`config.mk`:
```
export PLATFORM = ihp-sg13g2
export DESIGN_NAME = mem_arbiter
export DESIGN_NICKNAME = d
export VERILOG_FILES = /design/src/rtl/mem_arbiter_pkg.sv /design/src/rtl/mem_arbiter_rr_pick2.sv /design/src/rtl/mem_arbiter.sv
export SDC_FILE = /design/constraint.sdc
export NUM_CORES = 1
export LEC_CHECK = 0
export BUFFER_PORTS_ARGS = -buffer_cell sg13g2_buf_2
export CAP_MARGIN = 20
export CORE_ASPECT_RATIO = 1.5
export CORE_UTILIZATION = 54
export CTS_CLUSTER_DIAMETER = 30
export DETAILED_ROUTE_END_ITERATION = 12
export GPL_ROUTABILITY_DRIVEN = 0
export PLACE_DENSITY = 0.89
export RECOVER_POWER = 50
export SETUP_SLACK_MARGIN = 0.2
export SLEW_MARGIN = 30
export SYNTH_ARGS = -nofsm -noshare
export SYNTH_HDL_FRONTEND = slang
export SYNTH_SLANG_ARGS = --single-unit
```
`constraint.sdc`:
```
create_clock -name clk_i -period 2.3 [get_ports clk_i]
set_input_delay 0.46 -clock clk_i [delete_from_list [all_inputs] [get_ports clk_i]]
set_output_delay 0.46 -clock clk_i [all_outputs]
set_load 0.1 [all_outputs]
```
`src/rtl/mem_arbiter_pkg.sv`:
```
// Shared types and constants for the two-port memory arbiter.
package mem_arbiter_pkg;

  typedef enum logic [1:0] {
    ST_IDLE = 2'd0,
    ST_BUSY = 2'd1,
    ST_RESP = 2'd2
  } state_e;

  localparam logic OWN_IF = 1'b0;
  localparam logic OWN_LS = 1'b1;

  localparam int unsigned TIMEOUT_DEFAULT = 255;

  typedef struct packed {
    logic        we;
    logic [3:0]  be;
    logic [31:0] addr;
    logic [31:0] wdata;
  } mem_cmd_t;

endpackage

```
`src/rtl/mem_arbiter_rr_pick2.sv`:
```
// Two-way round-robin picker: grant[0] = fetch, grant[1] = load/store.
module rr_pick2
  import mem_arbiter_pkg::*;
(
  input  logic [1:0] req,
  input  logic       last,
  output logic [1:0] grant
);

  always_comb begin
    grant = 2'b00;
    case (req)
      2'b01:   grant = 2'b01;
      2'b10:   grant = 2'b10;
      // Contention goes to whichever port did not win last time.
      2'b11:   grant = (last == OWN_IF) ? 2'b10 : 2'b01;
      default: grant = 2'b00;
    endcase
  end

endmodule

```
`src/rtl/mem_arbiter.sv`:
```
// Arbitrates fetch and load/store ports onto one single-outstanding memory
// port, with an ack timeout that turns into an error response.
module mem_arbiter
  import mem_arbiter_pkg::*;
#(
  parameter int unsigned TIMEOUT = TIMEOUT_DEFAULT
) (
  input  logic        clk_i,
  input  logic        rst_ni,
  input  logic        if_req_i,
  input  logic [31:0] if_addr_i,
  output logic        if_gnt_o,
  output logic        if_rvalid_o,
  input  logic        ls_req_i,
  input  logic        ls_we_i,
  input  logic [3:0]  ls_be_i,
  input  logic [31:0] ls_addr_i,
  input  logic [31:0] ls_wdata_i,
  output logic        ls_gnt_o,
  output logic        ls_rvalid_o,
  output logic [31:0] rdata_o,
  output logic        err_o,
  output logic        mem_req_o,
  output logic        mem_we_o,
  output logic [3:0]  mem_be_o,
  output logic [31:0] mem_addr_o,
  output logic [31:0] mem_wdata_o,
  input  logic        mem_ack_i,
  input  logic [31:0] mem_rdata_i
);

  localparam logic [7:0] CNT_LAST = 8'(TIMEOUT - 1);

  state_e      state_reg, state_next;
  mem_cmd_t    cmd_reg, cmd_next;
  logic        owner_reg, owner_next;
  logic        last_reg, last_next;
  logic [7:0]  cnt_reg, cnt_next;
  logic [31:0] rdata_reg, rdata_next;
  logic        err_reg, err_next;
  logic [1:0]  grant;
  logic        busy, resp;

  rr_pick2 u_pick (
    .req   ({ls_req_i, if_req_i}),
    .last  (last_reg),
    .grant (grant)
  );

  always_ff @(posedge clk_i or negedge rst_ni) begin
    if (!rst_ni) begin
      state_reg <= ST_IDLE;
      cmd_reg   <= '0;
      owner_reg <= OWN_IF;
      last_reg  <= OWN_IF;
      cnt_reg   <= '0;
      rdata_reg <= '0;
      err_reg   <= 1'b0;
    end else begin
      state_reg <= state_next;
      cmd_reg   <= cmd_next;
      owner_reg <= owner_next;
      last_reg  <= last_next;
      cnt_reg   <= cnt_next;
      rdata_reg <= rdata_next;
      err_reg   <= err_next;
    end
  end

  always_comb begin
    state_next = state_reg;
    cmd_next   = cmd_reg;
    owner_next = owner_reg;
    last_next  = last_reg;
    cnt_next   = cnt_reg;
    rdata_next = rdata_reg;
    err_next   = err_reg;
    if_gnt_o   = 1'b0;
    ls_gnt_o   = 1'b0;
    case (state_reg)
      ST_IDLE: begin
        if (|grant) begin
          if_gnt_o   = grant[0];
          ls_gnt_o   = grant[1];
          owner_next = grant[1] ? OWN_LS : OWN_IF;
          last_next  = owner_next;
          cmd_next   = grant[1] ? {ls_we_i, ls_be_i, ls_addr_i, ls_wdata_i}
                                : {1'b0, 4'hF, if_addr_i, 32'h0};
          cnt_next   = '0;
          state_next = ST_BUSY;
        end
      end
      ST_BUSY: begin
        // An ack on the final allowed cycle still counts as a normal response.
        if (mem_ack_i) begin
          rdata_next = mem_rdata_i;
          err_next   = 1'b0;
          state_next = ST_RESP;
        end else if (cnt_reg == CNT_LAST) begin
          rdata_next = '0;
          err_next   = 1'b1;
          state_next = ST_RESP;
        end else begin
          cnt_next = cnt_reg + 8'd1;
        end
      end
      ST_RESP: state_next = ST_IDLE;
      default: state_next = ST_IDLE;
    endcase
  end

  assign busy = (state_reg == ST_BUSY);
  assign resp = (state_reg == ST_RESP);

  // Memory-side fields read as zero outside BUSY so nothing leaks after reset.
  assign mem_req_o   = busy;
  assign mem_we_o    = busy & cmd_reg.we;
  assign mem_be_o    = busy ? cmd_reg.be    : 4'h0;
  assign mem_addr_o  = busy ? cmd_reg.addr  : 32'h0;
  assign mem_wdata_o = busy ? cmd_reg.wdata : 32'h0;

  assign if_rvalid_o = resp & (owner_reg == OWN_IF);
  assign ls_rvalid_o = resp & (owner_reg == OWN_LS);
  assign rdata_o     = resp ? rdata_reg : 32'h0;
  assign err_o       = resp & err_reg;

endmodule

```
# Word level (Yosys, flattened, before mapping)
# Index checks and enable logic that the tools add are counted.
# totals
regBits	113
latch_bits	0
ramBits	0
mem_bits_ro	0
inputBits	138
out_inout_bits	107
word_cells	57
memories	0
# classes
add_sub_neg	1
n_mul	0
div_mod_pow	0
order_cmp	0
n_eq_ne	10
n_shift	0
muxes	24
bitwise_logic	5
n_reduce_logical	8
# op_table
cell	count
32-bit two-way mux	5
69-bit two-way mux	1
8-bit two-way mux	3
8-bit case mux with 2 select lines	1
8-bit by 1-bit adder with 8-bit output, second input constant	1
8-bit equality test, second input constant	1
2-bit two-way mux	4
1-bit two-way mux	7
2-bit equality test, second input constant	3
2-bit != test, second input constant	3
2-bit case mux with 3 select lines	1
2-bit AND reduction	3
1-bit bitwise AND	4
2-bit by 1-bit equality test with 1-bit output, second input constant	2
4-bit two-way mux	1
2-bit case mux with 2 select lines	1
4-bit AND reduction	1
2-bit nonzero test	2
3-bit by 2-bit != test with 1-bit output, second input constant	1
2-bit logical NOT	1
2-bit OR reduction	1
1-bit inverter	1

# Logic depth before layout (Yosys ltp)
# Gate-level depths: netlist of run 1.
# logic_depth
ltp_word	5
mapped_depth	7
mapped_depth_nobuf	5

# Cells and area by module
# From an unflattened synthesis of run 1, not the netlist that was laid out.
# hier_totals
hier_cells	590
hier_area_um2	9878.0
# modules_own_cells
mod	instances	cells_per_inst	area_per_inst_um2	seq_area_each_um2
mem_arbiter	1	586	9845.4	5535.7
rr_pick2	1	4	32.7	0.0

# Worst setup path before layout of run 1
# OpenSTA, ideal clock, no wires.
# synth_timing
path_kind	input port to output port
from	input port ls_req_i
to	output port if_gnt_o
t_arrival_ns	1.476
t_required_ns	1.840
path_slack_ns	0.364
path_stages	3
path_buffers	0
path_cell_list	inv_1 o21ai_1 nor3_1
# synth_via
elab_chain_cells	5
word_cells_on_any_way	7
classes_between	eq/ne (3); mux (3); reduce/logical (1)
# synth_lines
element	line	source
from (decl)	mem_arbiter.sv:14	input logic ls_req_i,
2-bit equality test or 2-bit by 1-bit equality test with 1-bit output (tied branches)	mem_arbiter_rr_pick2.sv:12	case (req)
2-bit case mux with 3 select lines (*)	mem_arbiter_rr_pick2.sv:12	
2-bit OR reduction	mem_arbiter.sv:82	if (|grant) begin
1-bit two-way mux (*)	mem_arbiter.sv:82	
1-bit two-way mux (*)	mem_arbiter.sv:80	case (state_reg)
to (decl)	mem_arbiter.sv:12	output logic if_gnt_o,
# Mark *: on every way between the ends. The rest lies on a longest branch, timed or not.

# Final worst setup path of run 1
# layout_timing
from	register last_reg
to	output port ls_gnt_o
# layout_via
elab_chain_cells	5
# layout_lines
element	line	source
from (decl)	mem_arbiter.sv:37	logic last_reg, last_next;
from (signal assigned)	mem_arbiter.sv:63	last_reg <= last_next;
2-bit two-way mux (*)	mem_arbiter_rr_pick2.sv:16	2'b11: grant = (last == OWN_IF) ? 2'b10 : 2'b01;
2-bit case mux with 3 select lines (*)	mem_arbiter_rr_pick2.sv:12	
2-bit OR reduction	mem_arbiter.sv:82	
1-bit two-way mux (*)	mem_arbiter.sv:82	
1-bit two-way mux (*)	mem_arbiter.sv:80	
to (decl)	mem_arbiter.sv:19	output logic ls_gnt_o,
# Marks and branches as above.

==> results of run 1 <==
==> layer usage <==
layer   vias to the layer above  part of all wire (%)  global-route usage (%)
Metal2                     2277                    54                    28.6
Metal4                        2                   4.2                   0.213
Metal3                      152                    42                    16.0
Metal1                     2645                     -                       -
Metal5                        -                 0.041                       0
==> critical path: stages (launching register included) <==
cell,delay (ps)
dfrbpq_1,220
a21oi_1,290
nand2_1,220
inv_1,190
buf_2,260
==> stage by stage <==
step / area [um^2] / setup WS (ps)
2_1_floorplan: 10100 / 364
3_3_place_gp: 12500 / 474
3_5_place_dp: 12500 / 381
4_1_cts: 14000 / 215
5_1_grt: 14100 / 173
6_report: 14100 / 298
==> synth_stat cells <==
| cell type | n | area (um^2) |
|---|---|---|
| a21oi_2 | 1 | 14.5 |
| nand3_1 | 7 | 63.5 |
| or4_1 | 3 | 43.5 |
| mux2_1 | 64 | 1160 |
| nor2b_1 | 2 | 18.1 |
| a221oi_1 | 1 | 14.5 |
| nand2_1 | 72 | 523 |
| and2_1 | 102 | 925 |
| nor4_2 | 1 | 21.8 |
| buf_4 | 3 | 43.5 |
| a21o_1 | 1 | 12.7 |
| a21oi_1 | 3 | 27.2 |
| buf_1 | 24 | 174 |
| buf_8 | 3 | 70.8 |
| nand4_1 | 2 | 21.8 |
| and3_1 | 1 | 12.7 |
| inv_1 | 85 | 463 |
| a22oi_1 | 9 | 97.6 |
| nor2_1 | 11 | 79.8 |
| or2_1 | 1 | 9.07 |
| nor3_1 | 2 | 18.1 |
| buf_2 | 8 | 72.6 |
| inv_2 | 1 | 7.26 |
| nand3b_1 | 1 | 12.7 |
| dfrbpq_1 | 113 | 5540 |
| nor2_2 | 2 | 21.8 |
| nand2b_1 | 1 | 9.07 |
| o21ai_1 | 74 | 671 |
==> worst paths after layout <==
kind                                         start                         to  slack (ps)  depth (start not counted)
hold reg to reg            cmd_reg[29]$_DFFE_PN0P_    cmd_reg[29]$_DFFE_PN0P_         280                          2
setup / recovery              last_reg$_DFFE_PN0P_                   ls_gnt_o         300                          4
setup reg to reg            cnt_reg[2]$_DFFE_PN0P_   rdata_reg[3]$_DFFE_PN0P_         600                          6
max in group asynchronous                   rst_ni     cnt_reg[3]$_DFFE_PN0P_        1150                          4
hold / removal                      mem_rdata_i[9]   rdata_reg[9]$_DFFE_PN0P_         260                          3
min in group asynchronous                   rst_ni  rdata_reg[24]$_DFFE_PN0P_         480                          1
==> cell type report <==
| cell class | count | area [um^2] |
|---|---|---|
| clock buffer | 49 | 1500 |
| clock inverter | 15 | 81.6 |
| fill | 766 | 4430 |
| inverter | 86 | 470 |
| multi-input combinational | 361 | 3760 |
| sequential | 113 | 5540 |
| timing repair buffer | 304 | 2730 |
==> kinds of logic after synthesis <==
kind of cell    share of synthesized area, %
buf+inv                                 8.19
flops                                   54.6
simple gates                            17.5
compound gates                          8.26
mux                                     11.4
==> where the power goes <==
part / switching, uW / total (uW) / internal, uW
combinational: 2860 / 3950 / 1090
clock: 809 / 2890 / 2080
sequential: 287 / 4110 / 3820
total: 3950 / 10900 / 6990
==> repair_timing <==
item | in CTS | in global routing
gates resized for setup | 0 | 17
endpoints found under the setup margin | 0 | 25
setup buffers | 0 | 0
==> metrics, run 1 <==
Root Driver buf_8; Area Overhead vs Synth 38.9%; Max rail drop VDD 0.0122 V; Initial Util a little over half; CTS tree built; Clock Path Buffers 3; largest net degree at the start of global routing 17; HPWL after detailed placement 19.1 mm; maximum capacitance violations 0; Crit path required time roughly 1800 ps; post-synth cell types 28; final setup violation count 0; YS warnings 1; clock-pin slew on the worst setup and hold paths roughly 20 ps; Chip Width 147 um; Min Hold Slack 258 ps; Max Freq 499 MHz; vias in the first global route 5047; Syn Inst Count 598; Seq cells post-synth between 100 and 150; first-pass GRT wire length 36.2 mm; drt pass-1 iters 5; Rows 44; gr ovfl total 0; Metal2 Wirelength 13.2 mm; Routed Antenna Nets 0; element type at the critical path start flop; max reg flops 69; Routed Metal4 length 1.04 mm; post-synth net total 736; Hold Crit Class in2reg; syn_area_per_cell 17.0 um^2; slew at the pin closest to its max-slew limit just under 400 ps; Slew HR a little over four fifths; Core ar. 18500 um^2; DIE HEIGHT approximately 200 um; Antenna Cells 0; status complete, but fails checks; die area a little under 30000 um^2; fin crit share 87.1%; final core occ around three quarters; GRT Util Overall a little over a tenth; total power 10900 uW; Well Taps 0; cts hold-fix bufs 0; share of cells above drive strength 1 32.1%; PortBufs 244; failing checks max-fanout violations; routed length on Metal3 between 10 and 15 mm; dpl cells 864; Critical Path AT 1540 ps; min Tclk post-route 2000 ps; Post-Syn Area approximately 10000 um^2; sequential fraction of the synthesis area 54.6%; vias per cell 5.47; Slew Viols, Final 0; Routed WL per cell 26.5 um; most frequent cells in the layout buf_2 (231), dfrbpq_1 (113), and2_1 (102); max-fanout violation count 1; final hold vios 0; Worst Skew 9.52 ps; Vias 5076; setup_tns 0 ps; initial antenna violation count 0; post-route insts no fill ~930; initial DRC count 261; # DRC 0; CP endpoint kind primary output; Pleak 0.404 uW; final net count 1053; I/O pin cnt 245; Clock Latency Late Sink ~360 ps; Inserted Clock Buffers 49; CTS H-tree lvls 5; CP Max Fanout 6; clock sinks around 110; Crit Path Category reg2out; most common cell after layout, fill and taps aside buf_2; RSZ-0062 raised after global routing yes; power density cells 776 nW/um^2; final wirelength roughly 25 mm
No activity file was read; power rests on OpenSTA's default activity.
==> run 2: changes to the inputs <==
--- a/config.mk
+++ b/config.mk
@@ -7,12 +7,14 @@
 export LEC_CHECK = 0
 export BUFFER_PORTS_ARGS = -buffer_cell sg13g2_buf_2
 export CAP_MARGIN = 20
+export CELL_PAD_IN_SITES_DETAIL_PLACEMENT = 0
+export CELL_PAD_IN_SITES_GLOBAL_PLACEMENT = 1
 export CORE_ASPECT_RATIO = 1.5
-export CORE_UTILIZATION = 54
+export CORE_UTILIZATION = 41
 export CTS_CLUSTER_DIAMETER = 30
 export DETAILED_ROUTE_END_ITERATION = 12
 export GPL_ROUTABILITY_DRIVEN = 0
-export PLACE_DENSITY = 0.89
+export PLACE_DENSITY = 0.88
 export RECOVER_POWER = 50
 export SETUP_SLACK_MARGIN = 0.2
 export SLEW_MARGIN = 30
==> metrics, run 2 (same netlist as run 1, synthesis figures left out) <==
RSZ-0062 raised after global routing no; final net count 1063 (+0.95%); fillers 1334 (+74%); Rows 50 (+14%); Critical Path AT 1500 ps (-40 ps); cell mode on critical path buf_1; die area 37200 um^2 (+25%); min Tclk post-route 1960 ps (-43.9 ps); DP Worst Slack 661 ps (+280 ps); Inserted Clock Buffers 49 (unchanged); vias in the first global route 5227 (+3.6%); Slew Viols, Final 0 (unchanged); Antenna Cells 0 (unchanged); Crit path required time 1840 ps (about the same); PortBufs 244 (unchanged); Pleak 0.734 uW (+82%); Vias 4860 (-4.3%); GRT Util Overall 8.81% (-2.0 points); Net Sw Power 3910 uW (-1.1%); CP endpoint kind primary output; final core occ 58.5% (-18 points); Hold Crit Class in2reg; Clock Path Buffers 3 (unchanged); final hold vios 0 (unchanged); total power 10900 uW (-0.20%); clock sinks 113 (unchanged); post-route insts no fill 938 (+1.1%); R2R depth 6 (unchanged); slew at the pin closest to its max-slew limit 456 ps (+61.6 ps); max-fanout violation count 1 (unchanged); Routed Antenna Nets 0 (unchanged); Worst Skew 4.90 ps (-4.62 ps); Slew HR 81.8% (-2.5 points); largest net degree at the start of global routing 17 (unchanged); Clock Power Share 26.3% (about the same); most frequent cells in the layout buf_2 (239), dfrbpq_1 (113), and2_1 (102); share of cells above drive strength 1 31.8% (-0.34 points); crit path buf inv count 4 (+2); clock-pin slew on the worst setup and hold paths 20 ps (about the same); setup_tns 0 ps (unchanged); worst setup margin 342 ps (+43.9 ps); failing checks max-fanout violations; Clock Latency Late Sink 360 ps (about the same); fin crit share 85.1% (-1.9 points); most common cell after layout, fill and taps aside buf_2; Routed WL per cell 25.9 um (-2.1%); gr ovfl total 0 (unchanged); CP Max Fanout 8 (+2); # DRC 0 (unchanged); CP max stage delay 220 ps (-70 ps); dpl cells 874 (+1.2%); hold path depth 3 (unchanged); first-pass GRT wire length 36.5 mm (+0.99%); CTS H-tree lvls 5 (unchanged); cts hold-fix bufs 0 (unchanged); Worst Min Path Start mem_rdata_i[30]; Comb pwr share 36.1% (about the same); Hold Path Sink rdata_reg[30]$_DFFE_PN0P_; initial DRC count 187 (-28%); Core ar. 24200 um^2 (+31%); Seq pwr share 37.6% (about the same); Max rail drop VDD 0.00778 V (-36%); crit-path cells nand2b_1 -> inv_2 -> buf_1 -> buf_1 -> and2_1 -> buf_2; Initial Util 41.9% (-13 points); max reg flops 69 (unchanged); r2r setup slk 580 ps (-20 ps); final wirelength 24.3 mm (-1.0%); HPWL after detailed placement 19.5 mm (+2.3%); maximum capacitance violations 0 (unchanged); Chip Width 163 um (+11%); Root Driver buf_8; status complete, but fails checks; Crit Path Category reg2out; power density cells 770 nW/um^2 (-0.85%); Critical R2R Launch cnt_reg[2]$_DFFE_PN0P_; drt pass-1 iters 4 (-1); Sw Ratio 35.8% (-0.34 points); Internal 7010 uW (+0.32%); element type at the critical path start flop; DIE HEIGHT 228 um (+12%); CTS tree built; Max Freq 511 MHz (+2.2%); slowest CP cell buf_2; initial antenna violation count 0 (unchanged); Well Taps 0 (unchanged); Area Overhead vs Synth 39.8%; final setup violation count 0 (unchanged); vias per cell 5.18 (-5.3%); critical path's top delay family buffers and inverters; R2R Path End rdata_reg[23]$_DFFE_PN0P_; I/O pin cnt 245 (unchanged)
-- run 2: changes by cell type in the layout (fill, tap and decap cells not counted), sizes merged --
cell,change
buf,+10
-- run 2: worst max-delay path by stage --
stage / startpoint / to / slack [ps] / depth (start not counted)
after CTS: state_reg[1]$_DFFE_PN0P_ / mem_addr_o[11] / 270 / 6
final: state_reg[1]$_DFFE_PN0P_ / mem_wdata_o[3] / 340 / 6
after global routing: state_reg[1]$_DFFE_PN0P_ / mem_wdata_o[3] / 240 / 6
after detailed placement: state_reg[1]$_DFFE_PN0P_ / mem_addr_o[0] / 660 / 6
after floorplan: ls_req_i / if_gnt_o / 360 / 3
after global placement: state_reg[1]$_DFFE_PN0P_ / mem_addr_o[17] / 690 / 6
-- run 2: area by class of cell --
type | instances | area (um^2) | share of cell area, %
Clock buffer | 49 | 1500 | 10.6
Clock inverter | 15 | 81.6 | 0.576
Inverter | 86 | 470 | 3.31
Multi-Input combinational cell | 361 | 3760 | 26.5
Sequential cell | 113 | 5540 | 39.0
Timing Repair Buffer | 314 | 2830 | 19.9
-- run 2: worst register-to-register path: stages, from the launching register on --
cell and delay, ps:
dfrbpq_1 220, nand3_1 230, or4_1 300, a21oi_1 290, buf_1 210, buf_1 210, o21ai_1 110
-- run 2: power groups by stage --
stage	clock, uW	combinational [uW]	sequential [uW]
floorplan	0	3100	4010
global placement	0	3920	4120
detailed placement	0	3960	4120
CTS	2890	3970	4120
global route	3000	4180	4180
finish	2870	3940	4100
-- run 2: per-layer routing --
layer	global-route usage, %	vias up	wire length, um
Metal1	-	2660	-
Metal3	13.6	48	10700
Metal2	22.2	2152	13200
Metal4	0.229	0	436
Metal5	0	-	0
-- run 2: repair_timing --
item / CTS / global route
setup endpoints to repair: 0 / 15
gates resized for setup: 0 / 2
setup buffers: 0 / 0
-- run 2: through the flow --
step           instance area, um^2  hold WS (ps)
2_1_floorplan                10100           261
3_3_place_gp                 12600           271
3_5_place_dp                 12600           274
4_1_cts                      14200           230
5_1_grt                      14200           225
6_report                     14200           255
==> run 3: changes to the inputs <==
==> constraint.sdc (replaced) <==
create_clock -name clk_i -period 2.46 [get_ports clk_i]
set_input_delay 0.492 -clock clk_i [delete_from_list [all_inputs] [get_ports clk_i]]
set_output_delay 0.492 -clock clk_i [all_outputs]
set_load 0.1 [all_outputs]
==> metrics, run 3 (same netlist as run 1, synthesis figures left out) <==
status complete, but fails checks; failing checks max-fanout violations; CP Max Fanout 8 (unchanged); CP endpoint kind primary output; fillers 1316 (-1.3%); Routed Metal4 length 556 um (+28%); Crit Path Category reg2out; most frequent cells in the layout buf_2 (244), dfrbpq_1 (113), and2_1 (102); DR top layer Metal4; largest net degree at the start of global routing 17 (unchanged); Resized Gates After CTS 0 (unchanged); setup repair bufs after CTS 0 (unchanged); Clock Latency Late Sink 360 ps (about the same); PortBufs 244 (unchanged); RSZ-0062 raised after global routing no; HPWL after detailed placement 19.6 mm (+0.42%); drt pass-1 iters 4 (unchanged); gr ovfl total 0 (unchanged); Initial Util 41.9% (unchanged); Metal2 Wirelength 13.2 mm (-0.33%); max-fanout violation count 1 (unchanged); power density cells 722 nW/um^2 (-6.2%); vias per cell 5.27 (+1.8%); maximum capacitance violations 0 (unchanged); Slew HR 83.6% (+1.7 points); routed length on Metal3 10.8 mm (+1.3%); Clock Path Buffers 3 (unchanged); DIE HEIGHT 228 um (unchanged); GRT Util Overall 8.90% (+0.094 points); Area Overhead vs Synth 38.4%; Crit path required time 1970 ps (+130 ps); Well Taps 0 (unchanged); DP Worst Slack 540 ps (-121 ps); element type at the critical path start flop; die area 37200 um^2 (unchanged); Pleak 0.744 uW (+1.3%); worst setup margin 335 ps (-6.72 ps); Max Freq 471 MHz; min Tclk post-route between 2000 and 2500 ps; CTS H-tree lvls 5 (unchanged); most common cell after layout, fill and taps aside buf_2; Vias 4925 (+1.3%); Rows 50 (unchanged); CTS tree built; clock-pin slew on the worst setup and hold paths 20 ps (about the same); initial DRC count 190 (+1.6%); Hold Crit Class reg2reg; vias in the first global route 5326 (+1.9%); critical path's top delay family buffers and inverters; Root Driver buf_8; final hold vios 0 (unchanged); Inserted Clock Buffers 49 (unchanged); slew at the pin closest to its max-slew limit 412 ps (-43.7 ps); crit path buf inv count 5 (+1); final setup violation count 0 (unchanged); Worst Skew 6.53 ps (+1.63 ps); final net count 1059 (-0.38%); Routed WL per cell 26.3 um (+1.3%); Chip Width 163 um (unchanged); Critical Path AT 1630 ps (+130 ps); CP max stage delay 210 ps (about the same); clock sinks 113 (unchanged); crit-path cells nand2b_1 -> inv_2 -> buf_1 -> buf_1 -> buf_1 -> and2_1 -> buf_2; initial antenna violation count 0 (unchanged); Antenna Cells 0 (unchanged); slowest CP cell buf_2; final wirelength 24.5 mm (+0.90%); Slew Viols, Final 0 (unchanged); Max rail drop VDD 0.0104 V (+33%); share of cells above drive strength 1 31.7% (-0.078 points); cts hold-fix bufs 0 (unchanged); first-pass GRT wire length 37.1 mm (+1.5%); I/O pin cnt 245 (unchanged); Routed Antenna Nets 0 (unchanged); max reg flops 69 (unchanged); setup_tns 0 ps (unchanged); # DRC 0 (unchanged); Core ar. 24200 um^2 (unchanged); fin crit share 86.4%; cell mode on critical path buf_1
run 3: cell count changes in the layout (fill, tap and decap cells not counted), sizes merged:
cell  change
buf       -4
run 3: final timing paths:
| path | end | startpoint | slack [ps] | depth (start not counted) |
|---|---|---|---|---|
| min | cmd_reg[4]$_DFFE_PN0P_ | cmd_reg[4]$_DFFE_PN0P_ | 280 | 2 |
| min reg2reg | cmd_reg[4]$_DFFE_PN0P_ | cmd_reg[4]$_DFFE_PN0P_ | 280 | 2 |
| min in group asynchronous | cmd_reg[60]$_DFFE_PN0P_ | rst_ni | 630 | 2 |
| max in group asynchronous | rdata_reg[26]$_DFFE_PN0P_ | rst_ni | 1280 | 4 |
| max reg2reg | rdata_reg[27]$_DFFE_PN0P_ | cnt_reg[3]$_DFFE_PN0P_ | 690 | 6 |
| max | mem_addr_o[24] | state_reg[1]$_DFFE_PN0P_ | 330 | 7 |
run 3: worst register-to-register path, stage delays in order, from the launching register on:
cell      delay, ps
dfrbpq_1        230
nand3_1         260
or4_1           310
a21oi_1         300
buf_1           230
buf_1           200
o21ai_1         100
run 3: layer usage:
layer / track usage, % / vias to the layer above
Metal5: 0 / -
Metal4: 0.435 / 0
Metal3: 13.9 / 60
Metal2: 22.1 / 2213
Metal1: - / 2652
run 3: area by class of cell:
class	count	area (um^2)	area share, %
multi-input combinational	361	3760	26.8
inverter	86	470	3.35
timing repair buffer	310	2690	19.2
clock inverter	15	81.6	0.581
clock buffer	49	1500	10.7
sequential	113	5540	39.4
run 3: where the power goes:
part / total [uW] / switching (uW) / internal (uW)
Combinational: 3630 / 2640 / 990
Sequential: 3840 / 266 / 3570
Clock: 2680 / 743 / 1940
Total: 10100 / 3650 / 6500
run 3: metrics by stage:
stage | utilization (%) | std cells | hold slack [ps] | power (uW) | cell area [um^2]
6_report | 58.0 | 934 | 276 | 10100 | 14000
5_1_grt | 58.0 | 934 | 264 | 10600 | 14000
4_1_cts | 58.1 | 934 | 262 | 10200 | 14100
3_5_place_dp | 51.5 | 870 | 275 | 7500 | 12500
3_3_place_gp | 51.5 | 870 | 272 | 7460 | 12500
2_1_floorplan | - | 598 | 261 | 6650 | 10100
